<file path="src/rtl/sat_bin_pkg.sv">
// Shared constants, field offsets and FSM encoding for the bin-storage core port.
// The clause evaluator and any future core logic import these definitions.
package sat_bin_pkg;

  localparam int NUM_CLAUSES_A_BIN = 8;
  localparam int NUM_VARS_A_BIN    = 8;
  localparam int NUM_LVLS_A_BIN    = 8;
  localparam int WIDTH_BIN_ID      = 10;
  localparam int WIDTH_LVL         = 16;
  localparam int WIDTH_VAR_STATES  = 19;
  localparam int WIDTH_LVL_STATES  = 11;
  localparam int CLAUSE_W          = 2 * NUM_VARS_A_BIN;
  localparam int IDX_W             = $clog2(NUM_CLAUSES_A_BIN);
  localparam logic [IDX_W-1:0] LAST_IDX = IDX_W'(NUM_CLAUSES_A_BIN - 1);

  localparam logic [1:0] LIT_ABSENT = 2'b00;
  localparam logic [1:0] LIT_NEG    = 2'b01;
  localparam logic [1:0] LIT_POS    = 2'b10;
  localparam logic [1:0] VAL_FREE   = 2'b00;
  localparam logic [1:0] VAL_FALSE  = 2'b01;
  localparam logic [1:0] VAL_TRUE   = 2'b10;

  // var state = {value[1:0], implied, level[15:0]}; lvl state = {dcd_bin[9:0], has_bkt}
  localparam int VS_LEVEL_LSB   = 0;
  localparam int VS_IMPLIED_BIT = 16;
  localparam int VS_VALUE_LSB   = 17;
  localparam int LS_HAS_BKT_BIT = 0;
  localparam int LS_DCD_BIN_LSB = 1;

  typedef enum logic [1:0] {
    IDLE = 2'd0,
    EVAL = 2'd1,
    DONE = 2'd2
  } state_e;

  // 11 is an illegal literal and behaves like an absent one
  function automatic logic lit_present(input logic [1:0] lit);
    return (lit == LIT_NEG) || (lit == LIT_POS);
  endfunction

endpackage

</file>
<file path="src/rtl/sat_core_bin_port_clause_eval.sv">
// Combinational evaluation of one clause against the current variable values.
// Shared with the full SAT core.
module clause_eval
  import sat_bin_pkg::*;
(
  input  logic [CLAUSE_W-1:0] clause,
  input  logic [CLAUSE_W-1:0] values,
  output logic                is_empty,
  output logic                is_sat,
  output logic                is_unsat
);

  logic       any_present_s;
  logic       any_true_s;
  logic       all_false_s;
  logic [1:0] lit_s;
  logic [1:0] val_s;

  // Fold every literal into present / true / all-false summaries
  always_comb begin
    any_present_s = 1'b0;
    any_true_s    = 1'b0;
    all_false_s   = 1'b1;
    lit_s         = LIT_ABSENT;
    val_s         = VAL_FREE;
    for (int k = 0; k < NUM_VARS_A_BIN; k++) begin
      lit_s = clause[2*k +: 2];
      val_s = values[2*k +: 2];
      if (lit_present(lit_s)) begin
        any_present_s = 1'b1;
        any_true_s    = any_true_s | (lit_s == val_s);
        all_false_s   = all_false_s & (val_s != VAL_FREE) & (lit_s != val_s);
      end else begin
        any_present_s = any_present_s;
      end
    end
  end

  assign is_empty = ~any_present_s;
  assign is_sat   = any_true_s;
  assign is_unsat = any_present_s & all_false_s;

endmodule

</file>
<file path="src/rtl/sat_core_bin_port.sv">
// Core-side bin storage endpoint: holds one bin of clauses / var states / lvl states
// and, on start, scans the clauses to report local sat / unsat with a done pulse.
module sat_core_bin_port
  import sat_bin_pkg::*;
(
  input  logic                                         clk,
  input  logic                                         rst,
  input  logic                                         start_core_i,
  output logic                                         done_core_o,
  input  logic [WIDTH_BIN_ID-1:0]                      cur_bin_num_i,
  input  logic [WIDTH_LVL-1:0]                         cur_lvl_i,
  output logic                                         local_sat_o,
  output logic                                         local_unsat_o,
  output logic [WIDTH_LVL-1:0]                         cur_lvl_o,
  output logic [WIDTH_BIN_ID-1:0]                      bkt_bin_o,
  output logic [WIDTH_LVL-1:0]                         bkt_lvl_o,
  input  logic [NUM_CLAUSES_A_BIN-1:0]                 wr_carray_i,
  input  logic [NUM_CLAUSES_A_BIN-1:0]                 rd_carray_i,
  input  logic [CLAUSE_W-1:0]                          clause_i,
  output logic [CLAUSE_W-1:0]                          clause_o,
  input  logic [NUM_VARS_A_BIN-1:0]                    wr_var_states_i,
  input  logic [WIDTH_VAR_STATES*NUM_VARS_A_BIN-1:0]   vars_states_i,
  output logic [WIDTH_VAR_STATES*NUM_VARS_A_BIN-1:0]   vars_states_o,
  input  logic [NUM_LVLS_A_BIN-1:0]                    wr_lvl_states_i,
  input  logic [WIDTH_LVL_STATES*NUM_LVLS_A_BIN-1:0]   lvl_states_i,
  output logic [WIDTH_LVL_STATES*NUM_LVLS_A_BIN-1:0]   lvl_states_o,
  input  logic                                         base_lvl_en_i,
  input  logic [WIDTH_LVL-1:0]                         base_lvl_i,
  output logic [WIDTH_LVL-1:0]                         base_lvl_o
);

  state_e state_r;
  state_e state_nx_s;

  logic [CLAUSE_W-1:0]                        clause_mem_r [NUM_CLAUSES_A_BIN];
  logic [WIDTH_VAR_STATES*NUM_VARS_A_BIN-1:0] vars_r;
  logic [WIDTH_LVL_STATES*NUM_LVLS_A_BIN-1:0] lvls_r;
  logic [CLAUSE_W-1:0]                        clause_rd_r;
  logic [WIDTH_LVL-1:0]                       base_lvl_r;
  logic [WIDTH_LVL-1:0]                       latched_lvl_r;
  logic [WIDTH_BIN_ID-1:0]                    bkt_bin_r;
  logic [IDX_W-1:0]                           idx_r;
  logic                                       sat_acc_r;
  logic                                       unsat_acc_r;
  logic                                       sat_out_r;
  logic                                       unsat_out_r;
  logic                                       done_r;

  logic [CLAUSE_W-1:0] values_s;
  logic [IDX_W-1:0]    rd_idx_s;
  logic                rd_hit_s;
  logic                cl_empty_s;
  logic                cl_sat_s;
  logic                cl_unsat_s;
  logic                sat_nx_s;
  logic                unsat_nx_s;

  // Gather the 2-bit value field of every var state into the evaluator's value vector
  always_comb begin
    values_s = '0;
    for (int k = 0; k < NUM_VARS_A_BIN; k++) begin
      values_s[2*k +: 2] = vars_r[k*WIDTH_VAR_STATES + VS_VALUE_LSB +: 2];
    end
  end

  clause_eval u_clause_eval (
    .clause   (clause_mem_r[idx_r]),
    .values   (values_s),
    .is_empty (cl_empty_s),
    .is_sat   (cl_sat_s),
    .is_unsat (cl_unsat_s)
  );

  assign sat_nx_s   = sat_acc_r & (cl_empty_s | cl_sat_s);
  assign unsat_nx_s = unsat_acc_r | (~cl_empty_s & cl_unsat_s);

  // Lowest set read-select bit wins; scanning downward lets lower bits overwrite
  always_comb begin
    rd_hit_s = |rd_carray_i;
    rd_idx_s = '0;
    for (int i = NUM_CLAUSES_A_BIN - 1; i >= 0; i--) begin
      rd_idx_s = rd_carray_i[i] ? IDX_W'(i) : rd_idx_s;
    end
  end

  // FSM state register
  always_ff @(posedge clk or negedge rst) begin
    if (!rst) begin
      state_r <= IDLE;
    end else begin
      state_r <= state_nx_s;
    end
  end

  // FSM next-state logic
  always_comb begin
    state_nx_s = state_r;
    case (state_r)
      IDLE: begin
        if (start_core_i) begin
          state_nx_s = EVAL;
        end else begin
          state_nx_s = IDLE;
        end
      end
      EVAL: begin
        if (idx_r == LAST_IDX) begin
          state_nx_s = DONE;
        end else begin
          state_nx_s = EVAL;
        end
      end
      DONE:    state_nx_s = IDLE;
      default: state_nx_s = IDLE;
    endcase
  end

  // Bin storage: writes only land while idle
  always_ff @(posedge clk or negedge rst) begin
    if (!rst) begin
      for (int i = 0; i < NUM_CLAUSES_A_BIN; i++) begin
        clause_mem_r[i] <= '0;
      end
      vars_r <= '0;
      lvls_r <= '0;
    end else if (state_r == IDLE) begin
      for (int i = 0; i < NUM_CLAUSES_A_BIN; i++) begin
        if (wr_carray_i[i]) clause_mem_r[i] <= clause_i;
      end
      for (int k = 0; k < NUM_VARS_A_BIN; k++) begin
        if (wr_var_states_i[k])
          vars_r[k*WIDTH_VAR_STATES +: WIDTH_VAR_STATES] <=
            vars_states_i[k*WIDTH_VAR_STATES +: WIDTH_VAR_STATES];
      end
      for (int k = 0; k < NUM_LVLS_A_BIN; k++) begin
        if (wr_lvl_states_i[k])
          lvls_r[k*WIDTH_LVL_STATES +: WIDTH_LVL_STATES] <=
            lvl_states_i[k*WIDTH_LVL_STATES +: WIDTH_LVL_STATES];
      end
    end
  end

  // Clause read port and base level latch, active in every state
  always_ff @(posedge clk or negedge rst) begin
    if (!rst) begin
      clause_rd_r <= '0;
      base_lvl_r  <= '0;
    end else begin
      if (rd_hit_s) clause_rd_r <= clause_mem_r[rd_idx_s];
      if (base_lvl_en_i) base_lvl_r <= base_lvl_i;
    end
  end

  // Scan datapath: start latches, per-clause accumulation, result publish
  always_ff @(posedge clk or negedge rst) begin
    if (!rst) begin
      latched_lvl_r <= '0;
      bkt_bin_r     <= '0;
      idx_r         <= '0;
      sat_acc_r     <= 1'b0;
      unsat_acc_r   <= 1'b0;
      sat_out_r     <= 1'b0;
      unsat_out_r   <= 1'b0;
      done_r        <= 1'b0;
    end else begin
      done_r <= 1'b0;
      case (state_r)
        IDLE: begin
          if (start_core_i) begin
            latched_lvl_r <= cur_lvl_i;
            bkt_bin_r     <= cur_bin_num_i;
            idx_r         <= '0;
            sat_acc_r     <= 1'b1;
            unsat_acc_r   <= 1'b0;
            sat_out_r     <= 1'b0;
            unsat_out_r   <= 1'b0;
          end
        end
        EVAL: begin
          sat_acc_r   <= sat_nx_s;
          unsat_acc_r <= unsat_nx_s;
          idx_r       <= idx_r + IDX_W'(1);
          if (idx_r == LAST_IDX) begin
            done_r      <= 1'b1;
            sat_out_r   <= sat_nx_s & ~unsat_nx_s;
            unsat_out_r <= unsat_nx_s;
          end
        end
        default: begin
          idx_r <= '0;
        end
      endcase
    end
  end

  assign done_core_o   = done_r;
  assign local_sat_o   = sat_out_r;
  assign local_unsat_o = unsat_out_r;
  assign cur_lvl_o     = latched_lvl_r;
  assign bkt_lvl_o     = latched_lvl_r;
  assign bkt_bin_o     = bkt_bin_r;
  assign clause_o      = clause_rd_r;
  assign vars_states_o = vars_r;
  assign lvl_states_o  = lvls_r;
  assign base_lvl_o    = base_lvl_r;

endmodule

</file>
<file path="config.mk">
export PLATFORM = asap7
export DESIGN_NAME = sat_core_bin_port
export DESIGN_NICKNAME = d
export VERILOG_FILES = /design/src/rtl/sat_bin_pkg.sv /design/src/rtl/sat_core_bin_port_clause_eval.sv /design/src/rtl/sat_core_bin_port.sv
export SDC_FILE = /design/constraint.sdc
export NUM_CORES = 1
export LEC_CHECK = 0
export BUFFER_PORTS_ARGS = -buffer_cell BUFx2_ASAP7_75t_R
export CAP_MARGIN = 20
export CELL_PAD_IN_SITES_DETAIL_PLACEMENT = 1
export CELL_PAD_IN_SITES_GLOBAL_PLACEMENT = 1
export CORE_AREA = 1 1 31.4 28.6
export CORNER = TC
export DETAILED_ROUTE_END_ITERATION = 10
export DIE_AREA = 0 0 32.4 29.6
export PLACE_DENSITY = 0.86
export REMOVE_ABC_BUFFERS = 1
export SYNTH_ARGS = -nofsm -noshare
export SYNTH_HDL_FRONTEND = slang
export SYNTH_SLANG_ARGS = --single-unit
</file>
<file path="constraint.sdc">
# times in ps, capacitances in fF
create_clock -name clk -period 390 [get_ports clk]
set_input_delay 39 -clock clk [delete_from_list [all_inputs] [get_ports clk]]
set_output_delay 39 -clock clk [all_outputs]
set_load 10 [all_outputs]
</file>
* Word-level counts from Yosys, hierarchy flattened
Index checks and enable logic that the tools add are counted.
** Storage, ports and cells
- Register bits :: 436
- Bits of input ports :: 334
- Output and inout bits :: 317
- Logic and storage cells :: 205
** Cells by class
- $add $sub $neg :: 1
- $lt $le $gt $ge :: 2
- Eq/ne operators :: 36
- Mux-type cells :: 53
- Bitwise gates (word level) :: 32
- Reductions and logical operators :: 46
** Operators with widths (count)
- binary-select mux 16 bit (select 3 bit) :: 2
- 2-to-1 mux 16 bit :: 4
- AND reduction 2 bit :: 26
- 2-to-1 mux 1 bit :: 31
- 2-to-1 mux 3 bit :: 9
- bitwise AND 1 bit :: 19
- == test 2 x 1 -> 1 bit, second input constant :: 9
- nonzero test 2 bit :: 9
- == test 2 bit :: 8
- == test 2 bit, second input constant :: 8
- inequality test 2 bit :: 8
- OR 1 bit :: 9
- >= comparator 4 bit, second input constant :: 2
- logical OR 1 bit :: 8
- NOT 3 -> 4 bit :: 2
- case mux 1 bit (2 select lines) :: 4
- OR reduction 8 bit :: 1
- case mux 3 bit (2 select lines) :: 1
- inequality test 2 bit, second input constant :: 2
- case mux 2 bit (2 select lines) :: 1
- adder 3 x 1 -> 3 bit, second input constant :: 1
- == test 3 bit, second input constant :: 1
- AND reduction 3 bit :: 1
- zero test 2 bit :: 1
- 2 further kinds :: 3

* Longest topological paths before layout
Gate-level depths: netlist of run 1.
- Depth after elaboration :: 35
- Gate-level depth with buffers :: 11

* Cells and area by module
Synthesis of run 1 repeated with hierarchy kept, for this count alone.
** Second synthesis, totals
- Cells, all modules :: 2280
- Area, all modules :: 313.762 um^2
** By module, submodules not included
- sat_core_bin_port :: times used 1, cells an instance 2209, area an instance 307.419 um^2, seq. area each 164.900 um^2
- clause_eval :: times used 1, cells an instance 71, area an instance 6.342 um^2, seq. area each 0.000 um^2

* Least setup slack after synthesis of run 1
OpenSTA, ideal clock, no wires.
- Kind :: flip-flop to flip-flop
- From :: register idx_r[0]
- To :: register sat_out_r, in the netlist local_sat_o
- Arrival :: 359.9 ps
- Required time :: 366.6 ps
- Slack :: 6.6 ps
- Cell stages (with the launch flop) :: 12
- Clock period less this slack :: 383.4 ps
- Path through :: DFFASRHQNx1 -> BUFx6f -> BUFx12f -> AND2x2 -> AO21x1 -> OA22x2 -> OA211x2 -> XOR2x2 -> AND4x1 -> AND3x1 -> OA31x2 -> AO32x1
** On the way
- Word-level cells in the longest chain between the ends :: 35
- Elaborated cells between the ends (all ways) :: 103
- Those cells by class :: eq/ne: 34; mux: 29; bitwise: 31; reduce/logical: 9
** Ends and longest elaborated chain
- start, declared :: RTL line sat_core_bin_port.sv:42 : logic [IDX_W-1:0] idx_r;
- start signal, assigned :: RTL line sat_core_bin_port.sv:182 : idx_r <= idx_r + IDX_W'(1);
- NOT 3 -> 4 bit (not written as such) :: RTL line sat_core_bin_port.sv:67 : .clause (clause_mem_r[idx_r]),
- binary-select mux 16 bit (select 3 bit) :: RTL line sat_core_bin_port.sv:67
- 2-to-1 mux 16 bit (not written as such) (2 in a row) :: RTL line sat_core_bin_port.sv:67
- inequality test 2 bit, or another cell as far along :: RTL line sat_core_bin_port_clause_eval.sv:32 : all_false_s = all_false_s & (val_s != VAL_FREE) & (lit_s != val_s);
- bitwise AND 1 bit / logical OR 1 bit (equally long branches) :: RTL line sat_core_bin_port_clause_eval.sv:32, sat_bin_pkg.sv:38
- 2-to-1 mux 1 bit :: RTL line sat_core_bin_port_clause_eval.sv:29 : if (lit_present(lit_s)) begin
- bitwise AND 1 bit (2 in a row) :: RTL line sat_core_bin_port_clause_eval.sv:32
- 2-to-1 mux 1 bit :: RTL line sat_core_bin_port_clause_eval.sv:29
- [17 not listed]
- 2-to-1 mux 1 bit :: RTL line sat_core_bin_port_clause_eval.sv:29
- bitwise AND 1 bit :: RTL line sat_core_bin_port_clause_eval.sv:41 : assign is_unsat = any_present_s & all_false_s;
- bitwise AND 1 bit :: RTL line sat_core_bin_port.sv:75 : assign unsat_nx_s = unsat_acc_r | (~cl_empty_s & cl_unsat_s);
- OR 1 bit :: RTL line sat_core_bin_port.sv:75
- NOT 1 bit :: RTL line sat_core_bin_port.sv:185 : sat_out_r <= sat_nx_s & ~unsat_nx_s;
- bitwise AND 1 bit :: RTL line sat_core_bin_port.sv:185
- 2-to-1 mux 1 bit :: RTL line sat_core_bin_port.sv:183 : if (idx_r == LAST_IDX) begin
- case mux 1 bit (2 select lines) :: RTL line sat_core_bin_port.sv:167 : case (state_r)
- end signal, assigned :: RTL line sat_core_bin_port.sv:185
- end, declared :: RTL line sat_core_bin_port.sv:45 : logic sat_out_r;
Parallel ways exist; a longest one is shown, timed or not. The select of a mux whose other input is x is not followed.
A chain may end at the register's enable or synchronous reset.

* Final worst setup path of run 1
Ends and elaborated chain as after synthesis.

==> results of run 1 <==
how the worst min path moves through the flow:
| stage | endpoint | cells past startpoint |
|---|---|---|
| 3_3_place_gp | lvl_states_o[4]$_DFFE_PN0P_ | 1 |
| 6_report | clause_mem_r[101]$_DFFE_PN0P_ | 4 |
| 2_1_floorplan | base_lvl_o[0]$_DFFE_PN0P_ | 0 |
| 3_5_place_dp | lvl_states_o[4]$_DFFE_PN0P_ | 1 |
| 5_1_grt | clause_mem_r[73]$_DFFE_PN0P_ | 4 |
| 4_1_cts | vars_states_o[22]$_DFFE_PN0P_ | 2 |
layout make-up:
class / instances / area [um^2]
tie cells: 435 / 19.0
flip-flops and latches: 435 / 165
multi-input cells: 1303 / 122
repair buffers: 1617 / 121
well taps: 253 / 7.38
inverters: 349 / 15.4
clock inverters: 6 / 0.569
clock buffers: 38 / 9.52
fillers: 6273 / 368
cell families (layout without fill, tap and decap cells):
group,count (synthesis),in the layout,share of synthesized area (%)
and+or+nand+nor,637,637,18.0
DFF,435,435,52.6
AOI/OAI and AO/OA,659,659,20.4
xor gates and xnor gates,7,7,0.358
buffers and inverters,497,2010,8.59
other,1,435,0.0140
what timing repair did:
action | CTS | global route
setup endpoints to repair | 4 | 4
hold buffers | 712 | 171
gates cloned | 2 | 0
setup buffers | 4 | 1
endpoints found under the hold margin | 487 | 177
pin swaps | 11 | 3
power groups by stage:
stage	Clock (mW)	Sequential [mW]	Combinational, mW
floorplan	0	2.72	3.97
detailed placement	0	2.79	5.06
CTS	0.999	2.77	5.61
finish	1.01	2.84	5.94
global placement	0	2.78	5.01
global route	1.05	2.86	6.08
layer usage:
| layer | up-vias | GRT usage [%] | share of wire [%] |
|---|---|---|---|
| M1 | 10600 | - | - |
| M2 | 17200 | 31.2 | 29 |
| M3 | 3118 | 33.8 | 50 |
| M4 | 609 | 5.68 | 15 |
| M5 | 12 | 4.79 | 6.1 |
| M6 | 6 | 0 | 0.065 |
| M7 | - | 0.0877 | 0.19 |
tightest hold or removal path, stage by stage:
cell,delay (ps)
BUFx2,16
BUFx2,18
BUFx2,25
AO21x1,24
metrics by stage:
step / setup TNS, ps / total power, mW / worst slack, ps / hold slack, ps / area (um^2)
6_report: -65.7 / 9.79 / -23.2 / 7.48 / 460
3_5_place_dp: -46.1 / 7.85 / -22.0 / 58.3 / 384
5_1_grt: -98.9 / 9.98 / -31.5 / 0.542 / 460
3_3_place_gp: -26.2 / 7.78 / -15.7 / 58.2 / 384
4_1_cts: -28.9 / 9.37 / -14.1 / -42.9 / 447
2_1_floorplan: -3338 / 6.68 / -273 / 17.8 / 321
layout by cell type, fill, tap and decap left out, types with 18 or more instances in the layout:
cell         synthesis  final
DFFASRHQNx1        435    435
BUFx2              135   1536
AND3x1              53     51
NOR2x1             415    415
BUFx3                6     58
INVx1              348    348
BUFx16f              0     22
BUFx6f               4     18
AND2x2              70     69
AO21x1             509    509
OA211x2             59     59
TIEHIx1              1    435
NAND2x1             51     50
AO221x1             18     18
sequential cells by signal, indices dropped and copies added, names as in the netlist:
register       count
unsat_acc_r        1
vars_states_o    152
state_r            1
local_unsat_o      1
idx_r              3
sat_acc_r          1
clause_o          16
bkt_bin_o         10
done_core_o        1
lvl_states_o      88
local_sat_o        1
bkt_lvl_o         16
base_lvl_o        16
clause_mem_r     128
==> results.sh, run 1 <==
export IMPL_status="complete, but fails checks"
export IMPL_violated_checks="negative setup slack"
export IMPL_gp_routability_congestion=0.598
export IMPL_clock_tree_from_tritoncts="built"
export IMPL_finalHoldViolations=0
export IMPL_min_delay_path_class="primary input to flip-flop"
export IMPL_m4RoutedLength_um=2030
export IMPL_postSynth_topFlopCell="DFFASRHQNx1"
export IMPL_grt_setup_unrepaired="yes"
export IMPL_die_h_um=29.6
export IMPL_p_comb_share_pct=60.6
export IMPL_post_synth_instance_area_um2=313
export IMPL_slowest_stage="DFFASRHQNx1"
export IMPL_drive_above_1_share_pct=44.0
export IMPL_synth_top_cells_by_count="509 x AO21x1, 435 x DFFASRHQNx1, 415 x NOR2x1"
export IMPL_critical_path_startpoint_type="flip-flop"
export IMPL_top_level_ports=651
export IMPL_critical_path_max_stage_delay_ps=74
export IMPL_power_internal_mw=5.04
export IMPL_synthToLayoutAreaGrowth_pct=46.9
export IMPL_post_route_drc_count=0
export IMPL_antenna_cells=0
export IMPL_insertion_delay_ps=98
export IMPL_final_core_util_pct=55.6
export IMPL_cp_required_ps=469
export IMPL_vdd_ir_drop_worst_uv=9520
export IMPL_first_global_vias=28300
export IMPL_cts_sinks=435
export IMPL_clock_tree_root_cell="BUFx8"
export IMPL_final_period_utilization_pct=106
export IMPL_postLayoutSetupSlackWorst_ps=-23.2
export IMPL_crit_end="local_sat_o$_DFFE_PN0P_"
export IMPL_synth_top_area_share_pct=52.6
export IMPL_slew_limit_headroom_pct=34.0
export IMPL_drt_wirelength_per_cell_um=3.11
export IMPL_place_detailed_hpwl_um=7440
export IMPL_wire_length_of_the_first_global_routing_pass_um=18100
export IMPL_number_of_levels_the_h_tree_was_split_into=1
export IMPL_slew_viol_final=0
export IMPL_netlist_top_cells_area="DFFASRHQNx1 53%, AO21x1 14%, NOR2x1 12%"
export IMPL_timing_critical_path_arrival_ps=492
export IMPL_worstSetupEndpointType="flip-flop"
export IMPL_worst_path_cell_trace="BUFx6f -> INVx8 -> BUFx12f -> NAND2x1 -> OA211x2 -> OR4x1 -> XOR2x2 -> AND4x1 -> AND3x1 -> OA31x2 -> AO32x1"
export IMPL_yosysWarningCount=1
export IMPL_grt_remaining_overflow=0
export IMPL_core_um2=828
export IMPL_synth_ff_latch_count=435
export IMPL_cts_root_to_sink_buffers=3
export IMPL_yosys_area_top_type="DFFASRHQNx1"
export IMPL_clkPwrFrac_pct=10.3
export IMPL_timing_critical_path_buf_inv=3
export IMPL_die_x_um=32.4
export IMPL_timing_reg2reg_setup_slack_ps=-23
export IMPL_fp_dieArea_um2=959
export IMPL_timing_fmax_mhz=2420
export IMPL_ant_nets=0
export IMPL_layout_min_cycle_time_ps=413
export IMPL_post_synth_num_cell_types=37
export IMPL_vias_per_cell=7.11
export IMPL_placedCellCount=3502
export IMPL_finalNetCount=4500
export IMPL_timing_worst_setup_path_type="flip-flop to flip-flop"
export IMPL_switching_share_pct=48.5
export IMPL_finish_cell_count_without_fillers=4436
export IMPL_synth_area_per_cell_um2=0.140
export IMPL_drt_m2_wl_um=3960
export IMPL_min_delay_start="clause_i[5]"
export IMPL_synth_most_common_cell="AO21x1"
export IMPL_grtUsageTotal_pct=15.5
export IMPL_worstPathMaxFanout=8
export IMPL_path_delay_family="simple AND/OR/NAND/NOR gates"
export IMPL_path_clk_slew_ps=22
export IMPL_critical_path_startpoint="idx_r[0]$_DFFE_PN0P_"
export IMPL_ys_seq_area_share_pct=52.6
export IMPL_initial_core_util_pct=37.9
export IMPL_max_cap_viol_count=0
export IMPL_worst_path_stages=11
export IMPL_wl_m3_um=6940
export IMPL_ff2ff_path_depth=11
export IMPL_syn_inst=2236
export IMPL_setup_violations_final=4
export IMPL_power_switching_mw=4.75
export IMPL_powerDensity_nw_per_um2=21300
export IMPL_routed_wirelength_um=13800
export IMPL_cts_made_buffers=25
export IMPL_critical_path_reg2reg_endpoint="local_sat_o$_DFFE_PN0P_"
export IMPL_num_vias=31500
export IMPL_clock_skew_ps=10.2
export IMPL_io_buffers=650
export IMPL_drt_pre_antenna_iters=4
export IMPL_postSynth_asyncResetShare_pct=100
export IMPL_critical_path_reg2reg_startpoint="idx_r[0]$_DFFE_PN0P_"
export IMPL_grt_max_degree=77
export IMPL_tightestPinTransition_ps=211
export IMPL_detail_route_iter0_violations=892
export IMPL_placementRows=101
export IMPL_static_leakage_nw=311
export IMPL_share_seq_of_total_power_pct=29.0
(Power assumes the default switching activity.)
==> run 2: changes to the inputs <==
Settings changed: CELL_PAD_IN_SITES_DETAIL_PLACEMENT 1 to default, CELL_PAD_IN_SITES_GLOBAL_PLACEMENT 1 to default, CORE_AREA 1 1 31.4 28.6 to 1 1 27.8 25.3, DIE_AREA 0 0 32.4 29.6 to 0 0 28.8 26.3, PLACE_DENSITY 0.86 to 0.87.
==> results.sh, run 2 (synthesis results as in run 1) <==
export IMPL_status="complete, but fails checks"
export IMPL_violated_checks="negative setup slack"
export IMPL_timing_critical_path_arrival_ps=480
export IMPL_drt_wirelength_per_cell_um=2.72
export IMPL_slew_viol_final=0
export IMPL_placementRows=89
export IMPL_ff2ff_path_depth=11
export IMPL_critical_path_reg2reg_endpoint="local_sat_o$_DFFE_PN0P_"
export IMPL_vias_per_cell=7.22
export IMPL_number_of_levels_the_h_tree_was_split_into=1
export IMPL_grt_remaining_overflow=0
export IMPL_clock_tree_from_tritoncts="built"
export IMPL_grtUsageTotal_pct=16.8
export IMPL_synthToLayoutAreaGrowth_pct=46.7
export IMPL_postLayoutSetupSlackWorst_ps=-10.6
export IMPL_insertion_delay_ps=98
export IMPL_wire_length_of_the_first_global_routing_pass_um=16000
export IMPL_fp_dieArea_um2=757
export IMPL_worstSetupEndpointType="flip-flop"
export IMPL_die_h_um=26.3
export IMPL_static_leakage_nw=312
export IMPL_vdd_ir_drop_worst_uv=12100
export IMPL_largest_register_ffs=152
export IMPL_grt_m3_usage_pct=35.2
export IMPL_path_clk_slew_ps=19
export IMPL_timing_reg2reg_setup_slack_ps=-11
export IMPL_layout_min_cycle_time_ps=401
export IMPL_io_buffers=650
export IMPL_tightestPinTransition_ps=181
export IMPL_grt_max_degree=101
export IMPL_core_um2=642
export IMPL_critical_path_reg2reg_startpoint="idx_r[0]$_DFFE_PN0P_"
export IMPL_totalPowerFinal_mw=9.73
export IMPL_setup_violations_final=4
export IMPL_finalNetCount=4496
export IMPL_grt_busiest_layer="M3"
export IMPL_grtUsagem4_pct=6.25
export IMPL_clock_skew_ps=11.9
export IMPL_first_global_vias=27100
export IMPL_place_detailed_hpwl_um=6520
export IMPL_slew_limit_headroom_pct=43.4
export IMPL_post_route_drc_count=0
export IMPL_cts_root_to_sink_buffers=3
export IMPL_layout_area_seq_um2=165
export IMPL_antenna_cells=0
export IMPL_max_cap_viol_count=0
export IMPL_routed_wirelength_um=12000
export IMPL_initial_core_util_pct=48.8
export IMPL_drive_above_1_share_pct=43.9
export IMPL_nFillCells=2310
export IMPL_num_vias=31800
export IMPL_layout_common_cells="1,528 x BUFx2, 509 x AO21x1, 435 x DFFASRHQNx1, 435 x TIEHIx1, 414 x NOR2x1"
export IMPL_multiInputGateArea_um2=122
export IMPL_worstPathMaxFanout=6
export IMPL_final_period_utilization_pct=103
export IMPL_timing_worst_setup_path_type="flip-flop to flip-flop"
export IMPL_gr_usage_m2_pct=34.5
export IMPL_timing_fmax_mhz=2500
export IMPL_cts_made_buffers=24
export IMPL_clock_tree_root_cell="BUFx8"
export IMPL_critical_path_startpoint_type="flip-flop"
export IMPL_finalHoldViolations=0
export IMPL_cts_sinks=435
export IMPL_drt_pre_antenna_iters=4
export IMPL_powerDensity_nw_per_um2=21200
export IMPL_final_area_um2=460
export IMPL_hold_worst_slack_ps=5.93
export IMPL_mostFrequentLayoutCell="BUFx2"
export IMPL_gp_routability_congestion=0.623
export IMPL_detail_route_iter0_violations=920
export IMPL_grt_setup_unrepaired="yes"
export IMPL_ant_nets=0
export IMPL_detailed_place_area_um2=382
export IMPL_die_x_um=28.8
export IMPL_top_level_ports=651
export IMPL_cp_required_ps=469
export IMPL_min_delay_path_class="primary input to async pin"
## run 2: cell types whose count changed in the layout (fill, tap and decap cells not counted), moves of 2 or more
cell / before / now
CKINVDCx5p33: 0 / 2
BUFx3: 58 / 52
BUFx2: 1536 / 1528
INVx3: 1 / 4
BUFx8: 7 / 9
BUFx6f: 18 / 24
BUFx10: 8 / 6
## run 2: repair_timing
item	4_1_cts	5_1_grt
hold buffers	702	176
setup buffers	3	12
setup endpoints to repair	4	4
pin swaps	3	15
hold endpoints to repair	474	178
cloned	0	6
## run 2: layout make-up
class / count / share of cell area [%]
Timing Repair Buffer: 1613 / 26.4
Inverter: 349 / 3.34
Clock buffer: 35 / 2.01
Clock inverter: 9 / 0.263
Timing Repair inverter: 1 / 0.0254
Sequential cell: 435 / 35.9
Multi-Input combinational cell: 1303 / 26.5
Tie cell: 435 / 4.14
Tap cell: 223 / 1.41
## run 2: stage by stage
step                util, %  cells  setup slack (ps)  TNS [ps]
floorplan                 -   2522              -273     -3338
finish                 71.6   4403             -10.6     -21.0
CTS                    69.2   4210             -5.46     -9.59
global placement       59.5   3461             -5.53     -5.53
global route           71.6   4403             -20.2     -62.0
detailed placement     59.5   3461             -7.23     -16.1
## run 2: metal layers
metal,up-vias,routed length [um]
M6,0,16
M2,16100,3000
M7,-,0
M1,10500,-
M4,773,2240
M3,4401,5850
M5,14,878
## run 2: worst max path at each step
stage / startpoint / end / slack, ps
final: idx_r[0]$_DFFE_PN0P_ / local_sat_o$_DFFE_PN0P_ / -11
after CTS: idx_r[0]$_DFFE_PN0P_ / local_sat_o$_DFFE_PN0P_ / -5
after global placement: idx_r[0]$_DFFE_PN0P_ / local_sat_o$_DFFE_PN0P_ / -6
after floorplan: idx_r[0]$_DFFE_PN0P_ / local_sat_o$_DFFE_PN0P_ / -273
after global routing: idx_r[0]$_DFFE_PN0P_ / local_sat_o$_DFFE_PN0P_ / -20
after detailed placement: idx_r[0]$_DFFE_PN0P_ / local_sat_o$_DFFE_PN0P_ / -7
## run 2: worst max-delay path: stages (launching register included)
cell and delay [ps]:
DFFASRHQNx1 70, BUFx3 32, BUFx12f 20, AND2x4 17
AO21x1 23, OA22x2 25, OA211x2 44, XOR2x2 37
AND4x1 35, AND3x1 27, OA31x2 28, AO32x1 24
## run 2: power by group
part           switching [mW]  internal, mW
combinational            3.56          2.35
clock                   0.487         0.506
sequential              0.637          2.19
==> run 3: changes to the inputs <==
Settings changed: HOLD_SLACK_MARGIN from default to 15.0, REMOVE_ABC_BUFFERS 1 to default, TNS_END_PERCENT from default to 5.
==> results.sh, run 3 (synthesis results as in run 1) <==
export IMPL_status="complete, but fails checks"
export IMPL_violated_checks="negative setup slack"
export IMPL_largest_register_ffs=152
export IMPL_wl_m3_um=6080
export IMPL_timing_critical_path_arrival_ps=486
export IMPL_slew_viol_final=0
export IMPL_hold_worst_slack_ps=16.2
export IMPL_slew_limit_headroom_pct=11.6
export IMPL_static_leakage_nw=331
export IMPL_clock_tree_root_cell="BUFx8"
export IMPL_sum_of_negative_setup_slack_ps=-63.4
export IMPL_drt_pre_antenna_iters=4
export IMPL_io_buffers=650
export IMPL_insertion_delay_ps=99
export IMPL_grt_remaining_overflow=0
export IMPL_grtUsageTotal_pct=15.7
export IMPL_die_x_um=28.8
export IMPL_min_delay_path_class="primary input to flip-flop"
export IMPL_core_um2=642
export IMPL_cts_sinks=435
export IMPL_drt_m2_wl_um=3180
export IMPL_ant_nets=0
export IMPL_gp_routability_congestion=0.609
export IMPL_cts_made_buffers=24
export IMPL_dp_worst_setup_slack_ps=-7.51
export IMPL_post_route_drc_count=0
export IMPL_clock_skew_ps=11.6
export IMPL_die_h_um=26.3
export IMPL_initial_core_util_pct=48.8
export IMPL_clock_tree_from_tritoncts="built"
export IMPL_top_level_ports=651
export IMPL_path_clk_slew_ps=20
export IMPL_m4RoutedLength_um=1870
export IMPL_layout_common_cells="1,844 x BUFx2, 509 x AO21x1, 435 x DFFASRHQNx1, 435 x TIEHIx1, 415 x NOR2x1"
export IMPL_vdd_ir_drop_worst_uv=12500
export IMPL_synthToLayoutAreaGrowth_pct=53.5
export IMPL_timing_reg2reg_setup_slack_ps=-20
export IMPL_crit_end="local_sat_o$_DFFE_PN0P_"
export IMPL_placementRows=89
export IMPL_grt_setup_unrepaired="yes"
export IMPL_worstSetupEndpointType="flip-flop"
export IMPL_worstPathMaxFanout=6
export IMPL_setup_violations_final=4
export IMPL_critical_path_startpoint_type="flip-flop"
export IMPL_detail_route_iter0_violations=911
export IMPL_cp_required_ps=466
export IMPL_grt_max_degree=89
export IMPL_fp_dieArea_um2=757
export IMPL_place_detailed_hpwl_um=6310
export IMPL_num_vias=33000
export IMPL_timing_worst_setup_path_type="flip-flop to flip-flop"
export IMPL_first_global_vias=27000
export IMPL_wire_length_of_the_first_global_routing_pass_um=15200
export IMPL_cts_root_to_sink_buffers=3
export IMPL_tightestPinTransition_ps=283
export IMPL_totalPowerFinal_mw=9.71
export IMPL_nFillCells=2414
export IMPL_max_cap_viol_count=0
export IMPL_critical_path_startpoint="idx_r[0]$_DFFE_PN0P_"
export IMPL_routed_wirelength_um=12100
export IMPL_layout_min_cycle_time_ps=410
export IMPL_finalHoldViolations=0
export IMPL_timing_fmax_mhz=2440
export IMPL_critical_path_reg2reg_startpoint="idx_r[0]$_DFFE_PN0P_"
export IMPL_drt_wirelength_per_cell_um=2.56
export IMPL_mostFrequentLayoutCell="BUFx2"
export IMPL_vias_per_cell=6.99
export IMPL_drive_above_1_share_pct=47.8
export IMPL_number_of_levels_the_h_tree_was_split_into=1
export IMPL_postLayoutSetupSlackWorst_ps=-19.8
export IMPL_antenna_cells=0
export IMPL_critical_path_reg2reg_endpoint="local_sat_o$_DFFE_PN0P_"
export IMPL_final_period_utilization_pct=105
export IMPL_hold_path_cell_count=5
export IMPL_finalNetCount=4807
export IMPL_ff2ff_path_depth=11
export IMPL_powerDensity_nw_per_um2=20200
## run 3: changes by cell type in the layout (fill, tap and decap cells not counted), sizes merged
| cell | before | now |
|---|---|---|
| BUF | 1648 | 1958 |
| INV | 357 | 358 |
| CKINVDC | 2 | 1 |
## run 3: layer usage
metal | global-route usage (%) | vias up | part of all wire, %
M1 | - | 11200 | -
M2 | 32.8 | 17000 | 26
M3 | 33.2 | 4003 | 50
M4 | 5.12 | 809 | 15
M5 | 5.69 | 10 | 7.8
M6 | 0 | 10 | 0.0083
M7 | 0 | - | 0.11
## run 3: layout make-up
cell class              count  area (um^2)  share of cell area [%]
clock buffers              33         8.63                    1.80
inverters                 349         15.4                    3.20
well taps                 223         6.50                    1.35
flip-flops and latches    435          165                    34.3
multi-input cells        1303          122                    25.3
clock inverters            10         1.15                   0.240
repair buffers           1925          144                    29.9
tie cells                 435         19.0                    3.96
## run 3: repair_timing
action | 4_1_cts | 5_1_grt
gates cloned | 2 | 0
setup buffers | 3 | 0
hold endpoints to repair | 520 | 406
hold buffers | 706 | 485
pin swaps | 8 | 1
setup endpoints to repair | 4 | 4
## run 3: worst min path at each step
| stage | startpoint | to | slack, ps |
|---|---|---|---|
| global placement | rst | lvl_states_o[49]$_DFFE_PN0P_ | 62 |
| global route | lvl_states_i[76] | lvl_states_o[76]$_DFFE_PN0P_ | 13 |
| detailed placement | rst | lvl_states_o[54]$_DFFE_PN0P_ | 61 |
| CTS | vars_states_i[57] | vars_states_o[57]$_DFFE_PN0P_ | -40 |
| floorplan | rst | base_lvl_o[0]$_DFFE_PN0P_ | 18 |
| finish | vars_states_i[51] | vars_states_o[51]$_DFFE_PN0P_ | 16 |
## run 3: where the power goes
group / switching (mW) / internal [mW]
Combinational: 3.54 / 2.38
Sequential: 0.644 / 2.19
Clock: 0.488 / 0.475
## run 3: worst max-delay path, stage by stage, from the launching register on
cell,delay [ps]
DFFASRHQNx1,76
BUFx6f,31
INVx8,13
BUFx6f,21
NAND2x1,8
OA211x2,37
OR4x1,47
XOR2x2,39
AND4x1,32
AND3x1,28
OA31x2,29
AO32x1,24
## run 3: through the flow
step | cell area, um^2 | instances | util, %
floorplan | 332 | 2670 | -
global placement | 383 | 3474 | 59.6
detailed placement | 383 | 3474 | 59.6
CTS | 445 | 4228 | 69.3
global route | 481 | 4713 | 74.8
finish | 481 | 4713 | 74.8
